**config.mk**
```make
export PLATFORM = asap7
export DESIGN_NAME = mode_counter
export DESIGN_NICKNAME = d
export VERILOG_FILES = /design/src/rtl/mode_counter.sv
export SDC_FILE = /design/constraint.sdc
export NUM_CORES = 1
export LEC_CHECK = 0
export BUFFER_PORTS_ARGS = -buffer_cell BUFx4_ASAP7_75t_R
export CAP_MARGIN = 30
export CORE_MARGIN = 1
export CORE_UTILIZATION = 25
export CORNER = TC
export DETAILED_ROUTE_END_ITERATION = 8
export SLEW_MARGIN = 10
export SYNTH_ARGS = -nofsm -noshare
export SYNTH_HDL_FRONTEND = slang
export SYNTH_SLANG_ARGS = --single-unit
```
**constraint.sdc**
```tcl
# times in ps, capacitances in fF
create_clock -name clk -period 290 [get_ports clk]
set_input_delay 29 -clock clk [delete_from_list [all_inputs] [get_ports clk]]
set_output_delay 29 -clock clk [all_outputs]
set_load 2 [all_outputs]
```
**src/rtl/mode_counter.sv**
```systemverilog
// -----------------------------------------------------------------------------
// mode_counter
//   Parametrised up/down counter with configurable step and modulus, and a
//   choice of modular wrap or saturation at the limits. It has synchronous
//   load, a count enable, direction control, a terminal-count flag and a
//   one-cycle wrap flag.
//
// Parameters
//   WIDTH    counter width in bits
//   INCR     step per enabled cycle (1 <= INCR <= MAX_VAL)
//   MAX_VAL  inclusive upper count limit (MAX_VAL <= 2**WIDTH-1)
//   SATURATE 0 = modular wrap, 1 = clip at 0 / MAX_VAL
//
// Ports
//   clk      in   1      clock, rising edge
//   rst      in   1      asynchronous reset, active-high
//   en       in   1      count enable
//   up       in   1      direction: 1 = up, 0 = down
//   load     in   1      synchronous load of data_in (priority over en)
//   data_in  in   WIDTH  load value, clamped to MAX_VAL
//   out      out  WIDTH  registered count
//   tc       out  1      terminal count, combinational from out and up
//   wrap     out  1      registered flag: last update wrapped or clipped
//   wrap_cnt out  8      saturating count of wrap cycles
//                        (present only with MODE_COUNTER_WRAPCNT_EN)
//
// Configuration macro
//   MODE_COUNTER_WRAPCNT_EN  adds the wrap_cnt port and its counter
// -----------------------------------------------------------------------------
module mode_counter #(
    parameter int WIDTH    = 5,
    parameter int INCR     = 1,
    parameter int MAX_VAL  = 2**WIDTH-1,
    parameter int SATURATE = 0
) (
    input  logic             clk,
    input  logic             rst,
    input  logic             en,
    input  logic             up,
    input  logic             load,
    input  logic [WIDTH-1:0] data_in,
    output logic [WIDTH-1:0] out,
    output logic             tc,
    output logic             wrap
`ifdef MODE_COUNTER_WRAPCNT_EN
    ,
    output logic [7:0]       wrap_cnt
`endif
);

    // All arithmetic is carried at WIDTH+1 bits so out + INCR and
    // MAX_VAL + 1 never overflow.
    localparam logic [WIDTH:0] C_MAX  = (WIDTH+1)'(MAX_VAL);
    localparam logic [WIDTH:0] C_LIM  = (WIDTH+1)'(MAX_VAL + 1);
    localparam logic [WIDTH:0] C_INCR = (WIDTH+1)'(INCR);

    logic [WIDTH-1:0] r_out;
    logic             r_wrap;

    logic [WIDTH:0]   w_ext;
    logic [WIDTH:0]   w_sum;
    logic [WIDTH-1:0] w_up_wrap;
    logic [WIDTH-1:0] w_dn;
    logic [WIDTH-1:0] w_dn_wrap;
    logic [WIDTH-1:0] w_next;
    logic             w_wrap;

    assign w_ext     = {1'b0, r_out};
    assign w_sum     = w_ext + C_INCR;
    // Up overflow: only taken when w_sum > MAX_VAL, so the result is < INCR.
    assign w_up_wrap = WIDTH'(w_sum - C_LIM);
    assign w_dn      = WIDTH'(w_ext - C_INCR);
    // Down underflow: only taken when out < INCR, so (INCR - out) is positive
    // and the result stays below MAX_VAL+1.
    assign w_dn_wrap = WIDTH'(C_LIM - (C_INCR - w_ext));

    always_comb begin
        w_next = r_out;
        w_wrap = 1'b0;
        if (load) begin
            if ({1'b0, data_in} > C_MAX)
                w_next = C_MAX[WIDTH-1:0];
            else
                w_next = data_in;
        end else if (en) begin
            if (up) begin
                if (w_sum <= C_MAX) begin
                    w_next = w_sum[WIDTH-1:0];
                end else begin
                    w_wrap = 1'b1;
                    w_next = (SATURATE != 0) ? C_MAX[WIDTH-1:0] : w_up_wrap;
                end
            end else begin
                if (w_ext >= C_INCR) begin
                    w_next = w_dn;
                end else begin
                    w_wrap = 1'b1;
                    w_next = (SATURATE != 0) ? '0 : w_dn_wrap;
                end
            end
        end
    end

    always_ff @(posedge clk or posedge rst) begin
        if (rst) begin
            r_out  <= '0;
            r_wrap <= 1'b0;
        end else begin
            r_out  <= w_next;
            r_wrap <= w_wrap;
        end
    end

    assign out  = r_out;
    assign wrap = r_wrap;
    assign tc   = up ? (w_ext == C_MAX) : (r_out == '0);

`ifdef MODE_COUNTER_WRAPCNT_EN
    logic [7:0] r_wrap_cnt;

    // Counts on the same edge that sets wrap, so wrap_cnt and wrap agree.
    always_ff @(posedge clk or posedge rst) begin
        if (rst)
            r_wrap_cnt <= 8'd0;
        else if (load)
            r_wrap_cnt <= 8'd0;
        else if (w_wrap && (r_wrap_cnt != 8'hFF))
            r_wrap_cnt <= r_wrap_cnt + 8'd1;
    end

    assign wrap_cnt = r_wrap_cnt;
`endif

endmodule
```
==> results of run 1 <==
==> where the power goes <==
part,switching [uW],internal [uW],leakage (uW),total (uW)
clock network,8.92,10.5,0.000205,19.4
logic,14.0,19.9,0.00596,33.9
registers,6.72,22.7,0.00103,29.4
total,29.6,53.1,0.00719,82.8
==> state kept, by name (all words and copies together), names as in the netlist <==
register and count:
out 5, wrap 1
==> cell families after synthesis <==
kind of cell    after synthesis
xor+xnor                      5
other cells                   1
simple gates                 15
flops                         6
compound gates               16
buf+inv                      12
==> stage by stage <==
| stage | area, sq um | utilization [%] | total power [uW] |
|---|---|---|---|
| after floorplan | 7.55 | - | 55.7 |
| after global placement | 9.86 | 35.9 | 63.7 |
| after detailed placement | 9.86 | 35.9 | 63.7 |
| after CTS | 10.1 | 36.7 | 83.4 |
| after global routing | 10.1 | 36.7 | 85.9 |
| final | 10.1 | 36.7 | 82.8 |
==> routing by layer <==
layer / track usage [%] / vias to the layer above / part of all wire (%)
M7: 0 / - / 0
M6: 0 / 0 / 0
M5: 2.14 / 0 / 4.7
M4: 2.10 / 6 / 10
M3: 5.97 / 29 / 45
M2: 6.94 / 305 / 39
M1: - / 218 / -
==> worst max-delay path: cells and delay by family (launching register included) <==
family | cells | cell delay [ps]
buf+inv | 1 | 27
flops | 1 | 93
simple gates | 1 | 52
compound gates | 1 | 27
==> cell type report <==
| cell class | instances | share of cell area, % |
|---|---|---|
| well taps | 38 | 11.0 |
| multi-input cells | 36 | 40.5 |
| clock buffers | 3 | 2.17 |
| flip-flops and latches | 6 | 22.6 |
| inverters | 9 | 4.92 |
| repair buffers | 16 | 16.2 |
| tie cells | 6 | 2.60 |
==> placed cells by master, fill, tap and decap left out, types with 2 or more instances in the layout <==
cell         instances
OA21x2               3
AND4x1               4
AO21x1               8
BUFx2                3
INVx1                5
INVx2                2
AND3x1               3
XNOR2x1              2
DFFASRHQNx1          6
BUFx4               16
AND2x2               5
XNOR2x2              2
TIEHIx1              6
==> worst min-delay path by stage <==
stage               startpoint  endpoint  slack (ps)
finish                     rst      wrap          10
detailed placement         rst      wrap          50
global placement           rst      wrap          49
CTS                        rst      wrap          10
floorplan                  rst    out[0]          21
global route               rst      wrap          10
==> summary.md, run 1 <==
| Metric | Value |
|---|---|
| Status | complete, no violations |
| Clock Path Buffers | 2 |
| Final period util | 91.6% |
| Root buf cell | BUFx2 |
| Area share of xor/xnor cells in the synthesized design | 11.3% |
| CTS tree | built |
| Largest cells by area after synthesis | DFFASRHQNx1, AO21x1, AND2x2 |
| Synth-to-layout area growth | 37.4% |
| DIE AREA | 55.0 sq um |
| Min Tclk post-route | 266 ps |
| Max-slew headroom | 71.8% |
| Critical path's largest stage delay | 93 ps |
| Syn_area_per_cell | 0.133 sq um |
| Adder-Cell Fraction of Synth Area | 0% |
| Worst-Skew Late Latency | 36 ps |
| Most common cell in the netlist | AO21x1 |
| Most common library cells after synthesis | AO21x1, DFFASRHQNx1, AND2x2, INVx1, AND4x1 |
| Netlist Area Pre-Place | 7.33 sq um |
| Routed wl M3 | 67 um |
| CTS Hold Buffers Added | 0 |
| Worst r2r path cells | 5 |
| Simple-gate share of the synthesized area | 21.7% |
| CTS sink count | 6 |
| Power Density | 8220 nW/um^2 |
| Drt total wl | 148 um |
| Total track usage | 3.45% |
| Hold_ws | 10.4 ps |
| Worst setup SP type | flop |
| Drt via density | 4.89 |
| Final Max Slew Viols | 0 |
| Worst R2R End | out[4] |
| Multi-input logic area | 4.08 sq um |
| Worst slack at placement | 53.4 ps |
| Static Leak | 0.00719 uW |
| DP Wirelength | 121 um |
| Die width | 7.42 um |
| Slew at the pin with the worst max-slew slack | 90.3 ps |
| Fill cells | 163 |
| Clk slew on worst S/H paths | 13 ps |
| Core area | 27.4 sq um |
| Critical Path AT | 237 ps |
| Slowest library cell on the worst path | DFFASRHQNx1 |
| Maximum Capacitance Violations | 0 |
| First-pass GRT wire length | 242 um |
| Drc violations | 0 |
| Clock skew | 1.16 ps |
| Worst path cell trace | AND5x2 -> AO22x2 -> BUFx4 |
| Initial drt markers | 9 |
| Final Non-Filler Cells | 114 |
| Worst Setup Slack, final | 24.3 ps |
| Critical R2R Launch | out[1] |
| H-tree levels | 1 |
| Number of library cell types mapped by synthesis | 23 |
| Unrepaired setup endpoints after global routing | no |
| RePlAce Congestion | 0.478 |
| Vias in the first global route | 559 |
| Fraction of registers with async set/reset | 100% |
| Post_cts resized | 0 |
| Pre-antenna DRT Iters | 2 |
| Synth warnings | 1 |
| Ant diodes | 0 |
| Synth Instances | 55 |
| Largest family of logic cells by synthesized area | compound AO/OA/AOI/OAI gates |
| Crit. End Element | output port |
| CP max FO | 9 |
| Post-synthesis compound-gate area fraction | 22.7% |
| Routed length per placed instance | 1.30 um |
| Die Y | 7.42 um |
| Largest net degree at the start of global routing | 11 |
| Sequential Area | 2.27 sq um |
| Post-synth top flop | DFFASRHQNx1 |
| Synth area leader | DFFASRHQNx1 |
| Post-CTS setup buffers | 0 |
| Grt ovf | 0 |
| I/O pin cnt | 17 |
| Via count | 558 |
| Fraction of the yosys area taken by sequential cells | 31.0% |
| Kind of critical path | flop to output port |
| Final setup viols | 0 |
| Initial Utilization | 26.7% |
| Synthesis-stage register bit count | 6 |
| M4 wire length | 15 um |
| Post-route setup TNS | 0 ps |
| M2 WL | 57 um |
| Cts bufs inserted | 3 |
| CP required | 261 ps |
| Critical path startpoint | out[0] |
| Cell count after placement | 111 |
| Share of the synthesized area in the top cell type | 31.0% |
| Final #Nets | 88 |
| Worst min path class | primary input to async pin |
| Site Rows | 19 |
| Fmax | 3760 MHz |
| Hold Vio Cnt, Final | 0 |
| Detail Route Antenna Nets | 0 |
| Max VDD drop | 2070 uV |
| Setup crit end | tc |
| Layout cell share with drive strength beyond 1 | 51.3% |
| R2r setup slk | 51 ps |
| Number of port buffers | 16 |
Note: power is estimated with default switching activity, not from simulation.
==> run 2, diff against run 1 <==
==> constraint.sdc (replaced) <==
# times in ps, capacitances in fF
create_clock -name clk -period 290 [get_ports clk]
set_input_delay 43.5 -clock clk [delete_from_list [all_inputs] [get_ports clk]]
set_output_delay 43.5 -clock clk [all_outputs]
set_load 10 [all_outputs]
==> run 2 against run 1 <==
Final cell count rose by 0.88%. Critical endpoint unchanged. Highest routed layer unchanged. Critical path type unchanged. Die area unchanged. Flip-flop and latch count unchanged.
==> summary.md, run 2 (synthesis gave the netlist of run 1 again) <==
| Metric | Value |
|---|---|
| CTS tree | built |
| CP max FO | 8 (-1) |
| Post_cts resized | 0 (unchanged) |
| Worst-Skew Late Latency | 37 ps (about the same) |
| Switching Share | 42.6% (+6.8 points) |
| Reg power frac | 30.3% (-5.3 points) |
| Detail Route Antenna Nets | 0 (unchanged) |
| Max-slew headroom | 73.2% (+1.4 points) |
| Worst min path class | primary input to async pin |
| Worst setup SP type | flop |
| Site Rows | 19 (unchanged) |
| Min Tclk post-route | 280 ps (+14.7 ps) |
| Commonest non-fill, non-tap cells in the layout | BUFx4, AO21x1, DFFASRHQNx1, TIEHIx1 |
| H-tree levels | 1 (unchanged) |
| I/O pin cnt | 17 (unchanged) |
| Sw Pwr | 40.0 uW (+35%) |
| Critical Path AT | 237 ps (about the same) |
| Clock skew | 1.57 ps (+0.408 ps) |
| First-pass GRT wire length | 256 um (+5.8%) |
| Drt total wl | 151 um (+2.0%) |
| Max VDD drop | 3760 uV (+82%) |
| Core area | 27.4 sq um (unchanged) |
| Die width | 7.42 um (unchanged) |
| CTS sink count | 6 (unchanged) |
| Combinational Power Share | 48.4% (+7.4 points) |
| Routed length per placed instance | 1.31 um (+1.1%) |
| Hold Vio Cnt, Final | 0 (unchanged) |
| Total power | 93.9 uW (+13%) |
| DP Wirelength | 121 um (about the same) |
| Final #Nets | 89 (+1.1%) |
| Pre-antenna DRT Iters | 2 (unchanged) |
| Number of port buffers | 16 (unchanged) |
| Initial drt markers | 6 (-3) |
| Via count | 569 (+2.0%) |
| Post-route setup TNS | 0 ps (unchanged) |
| Final period util | 96.7% (+5.1 points) |
| Static Leak | 0.00729 uW (+1.5%) |
| Worst path cell trace | AND5x2 -> AO22x2 -> BUFx4 |
| CTS Hold Buffers Added | 0 (unchanged) |
| RePlAce Congestion | 0.466 (-2.4%) |
| Final Max Slew Viols | 0 (unchanged) |
| Layout cell share with drive strength beyond 1 | 51.9% (+0.63 points) |
| Largest net degree at the start of global routing | 11 (unchanged) |
| Buf/Inv on CP | 1 (unchanged) |
| Largest register FFs | 5 (unchanged) |
| M2 WL | 64 um (+12%) |
| Initial Utilization | 26.7% (unchanged) |
| CP required | 247 ps (-15 ps) |
| Status | complete, no violations |
| Final Non-Filler Cells | 115 (+0.88%) |
| Critical path's largest stage delay | 91 ps (-2 ps) |
| Final setup viols | 0 (unchanged) |
| Cell Int Power | 53.9 uW (+1.5%) |
| Die Y | 7.42 um (unchanged) |
| Most common cell after layout, fill and taps aside | BUFx4 |
| Clk slew on worst S/H paths | 14 ps (about the same) |
| Power Density | 9240 nW/um^2 (+13%) |
| CP delay by family, top | flip-flops |
| Power share of the clock group | 21.3% (-2.1 points) |
| Maximum Capacitance Violations | 0 (unchanged) |
| Slew at the pin with the worst max-slew slack | 85.8 ps (-4.50 ps) |
| Post-CTS setup buffers | 0 (unchanged) |
| Grt ovf | 0 (unchanged) |
| Fmax | 3570 MHz (-5.2%) |
| Crit. End Element | output port |
| Clock Path Buffers | 2 (unchanged) |
| Synth-to-layout area growth | 38.6% |
| DR top layer | M5 |
| Routed wl M3 | 65 um (-3.0%) |
| Vias in the first global route | 567 (+1.4%) |
| Kind of critical path | flop to output port |
| Total track usage | 3.60% (+0.15 points) |
| Drt via density | 4.95 (+1.1%) |
| Ant diodes | 0 (unchanged) |
| DIE AREA | 55.0 sq um (unchanged) |
| Cts bufs inserted | 3 (unchanged) |
| Drc violations | 0 (unchanged) |
| Slowest library cell on the worst path | DFFASRHQNx1 |
| Cell count after placement | 112 (+0.90%) |
| M4 wire length | 12 um (-20%) |
| Root buf cell | BUFx2 |
| Unrepaired setup endpoints after global routing | no |
-- run 2: cell count changes in the layout (fill, tap and decap cells not counted), sizes merged --
cell,before,now
BUF,19,20
-- run 2: final timing paths --
path                             start     end  slack, ps  depth (start not counted)
worst max register to register  out[1]  out[4]         51                          5
worst min register to register  out[4]  out[4]         85                          2
max in group asynchronous          rst  out[2]        252                          2
min in group clk                    en    wrap         39                          2
worst max-delay path            out[1]      tc         10                          3
worst min-delay path               rst    wrap         24                          2
-- run 2: layout make-up --
| type | count | area [sq um] |
|---|---|---|
| tie cells | 6 | 0.262 |
| clock buffers | 3 | 0.219 |
| inverters | 9 | 0.496 |
| fillers | 146 | 17.3 |
| flip-flops and latches | 6 | 2.27 |
| multi-input cells | 36 | 4.08 |
| well taps | 38 | 1.11 |
| repair buffers | 17 | 1.72 |
-- run 2: per-stage QoR --
stage | area [sq um] | hold WS (ps) | utilization [%] | worst slack [ps]
after floorplan | 7.55 | 35.0 | - | 32.6
after global placement | 9.94 | 64.2 | 36.3 | 55.0
after detailed placement | 9.94 | 64.6 | 36.3 | 51.6
after CTS | 10.2 | 24.3 | 37.1 | 10.3
after global routing | 10.2 | 23.2 | 37.1 | 2.11
final | 10.2 | 23.6 | 37.1 | 9.66
-- run 2: power groups by stage --
stage	registers (uW)	logic, uW	clock network (uW)
floorplan	26.2	39.2	0
finish	28.5	45.4	20.0
CTS	28.5	45.6	20.3
global route	28.9	47.1	21.7
global placement	28.7	45.6	0
detailed placement	28.9	45.5	0
-- run 2: per-layer routing --
layer | up-vias | track usage, %
M1 | 221 | -
M2 | 311 | 8.18
M3 | 28 | 6.08
M4 | 9 | 1.23
M5 | 0 | 2.37
M6 | 0 | 0
M7 | - | 0
==> run 3, diff against run 2 <==
- PLACE_DENSITY: unset -> 0.58
==> run 3 against run 2 <==
Wire length shrank 4.6%. Final cell count is the same. Sequential power about the same. Final area stayed put. Worst setup slack gained 1.1 ps. Flip-flop and latch count stayed put. Critical path depth is the same. Combinational power is 1% lower. Largest cell class unchanged.
==> summary.md, run 3 (synthesis gave the netlist of run 1 again) <==
| Metric | Value |
|---|---|
| I/O pin cnt | 17 (unchanged) |
| Die width | 7.42 um (unchanged) |
| Clock Path Buffers | 2 (unchanged) |
| Grt ovf | 0 (unchanged) |
| RePlAce Congestion | 0.458 (-1.8%) |
| Routed length per placed instance | 1.25 um (-4.6%) |
| Largest register FFs | 5 (unchanged) |
| Drt total wl | 144 um (-4.6%) |
| Drt via density | 4.65 (-6.0%) |
| Post-CTS setup buffers | 0 (unchanged) |
| Worst setup SP type | flop |
| Status | complete, no violations |
| Kind of critical path | flop to output port |
| Clock skew | 2.11 ps (+0.540 ps) |
| Multi-input logic area | 4.08 sq um (unchanged) |
| Ant diodes | 0 (unchanged) |
| Max VDD drop | 2980 uV (-21%) |
| Largest net degree at the start of global routing | 11 (unchanged) |
| Final Non-Filler Cells | 115 (unchanged) |
| Buf/Inv on CP | 1 (unchanged) |
| CTS sink count | 6 (unchanged) |
| Critical path startpoint | out[1] |
| Synth-to-layout area growth | 38.6% (unchanged) |
| Clk slew on worst S/H paths | 13 ps (about the same) |
| Drc violations | 0 (unchanged) |
| Number of port buffers | 16 (unchanged) |
| Slowest library cell on the worst path | DFFASRHQNx1 |
| Worst min path class | primary input to async pin |
| Core area | 27.4 sq um (unchanged) |
| CP required | 247 ps (about the same) |
| Cts bufs inserted | 3 (unchanged) |
| Static Leak | 0.00729 uW (unchanged) |
| Max-slew headroom | 74.3% (+1.1 points) |
| Final period util | 96.3% (-0.39 points) |
| Detail Route Antenna Nets | 0 (unchanged) |
| Final Max Slew Viols | 0 (unchanged) |
| CP max FO | 8 (unchanged) |
| Crit. End Element | output port |
| CTS tree | built |
| Pre-antenna DRT Iters | 3 (+1) |
| Fill cells | 141 (-3.4%) |
| Initial Utilization | 26.7% (unchanged) |
| Total power | 92.8 uW (-1.3%) |
| Worst path cell trace | AND5x2 -> AO22x2 -> BUFx4 |
| Slew at the pin with the worst max-slew slack | 82.4 ps (-3.41 ps) |
| Sequential Area | 2.27 sq um (unchanged) |
| Die Y | 7.42 um (unchanged) |
| Final #Nets | 89 (unchanged) |
| Maximum Capacitance Violations | 0 (unchanged) |
| Unrepaired setup endpoints after global routing | no |
| Cell count after placement | 112 (unchanged) |
| Worst-Skew Late Latency | 36 ps (about the same) |
| DIE AREA | 55.0 sq um (unchanged) |
| Fmax | 3580 MHz (+0.40%) |
| Total track usage | 3.47% (-0.13 points) |
| First-pass GRT wire length | 246 um (-3.9%) |
| Critical path's largest stage delay | 90 ps (-2 ps) |
| Initial drt markers | 8 (+2) |
| H-tree levels | 1 (unchanged) |
| Root buf cell | BUFx2 |
| Min Tclk post-route | 279 ps (-1.13 ps) |
| DP Wirelength | 121 um (about the same) |
| Final setup viols | 0 (unchanged) |
| Most common cell after layout, fill and taps aside | BUFx4 |
| Layout cell share with drive strength beyond 1 | 51.9% (unchanged) |
| Site Rows | 19 (unchanged) |
| CP delay by family, top | flip-flops |
| Critical R2R Launch | out[1] |
| Power Density | 9130 nW/um^2 (-1.3%) |
| Critical Path AT | 236 ps (about the same) |
| Post_cts resized | 0 (unchanged) |
| Hold Vio Cnt, Final | 0 (unchanged) |
| Post-route setup TNS | 0 ps (unchanged) |
| Commonest non-fill, non-tap cells in the layout | BUFx4, AO21x1, DFFASRHQNx1, TIEHIx1 |
| Vias in the first global route | 535 (-5.6%) |
| CTS Hold Buffers Added | 0 (unchanged) |
| Via count | 535 (-6.0%) |
==> run 3: layout make-up <==
class,instances,area share [%]
inverters,9,4.88
repair buffers,17,16.9
multi-input cells,36,40.2
clock buffers,3,2.15
flip-flops and latches,6,22.4
well taps,38,10.9
tie cells,6,2.58
==> run 3: final timing paths <==
check                           endpoint  slack (ps)  cells past startpoint
min in group clk                    wrap          41                      2
worst max register to register    out[4]          52                      5
worst max-delay path                  tc          11                      3
max in group asynchronous         out[0]         252                      2
worst min register to register    out[4]          85                      2
worst min-delay path              out[3]          24                      2
==> run 3: per-layer routing <==
| metal | global-route usage, % | vias to the layer above | routed length [um] | share of wire, % |
|---|---|---|---|---|
| M7 | 0 | - | 0 | 0 |
| M6 | 0 | 0 | 0 | 0 |
| M5 | 2.00 | 0 | 6 | 4.2 |
| M4 | 1.52 | 7 | 18 | 13 |
| M3 | 5.64 | 35 | 59 | 41 |
| M2 | 8.12 | 272 | 59 | 41 |
| M1 | - | 221 | - | - |
==> run 3: power by group <==
part | switching, uW | leakage [uW] | internal, uW
Sequential | 6.07 | 0.00103 | 22.7
Combinational | 24.2 | 0.00606 | 20.7
Clock | 8.61 | 0.000205 | 10.5
Total | 38.8 | 0.00729 | 53.9
==> run 3: stage by stage <==
| step | utilization [%] | instance area [sq um] | hold WS [ps] | setup WS (ps) |
|---|---|---|---|---|
| global placement | 36.3 | 9.94 | 63.4 | 52.8 |
| global route | 37.1 | 10.2 | 22.9 | 3.76 |
| finish | 37.1 | 10.2 | 24.3 | 10.8 |
| floorplan | - | 7.55 | 35.0 | 32.6 |
| detailed placement | 36.3 | 9.94 | 64.0 | 51.2 |
| CTS | 37.1 | 10.2 | 24.8 | 10.5 |
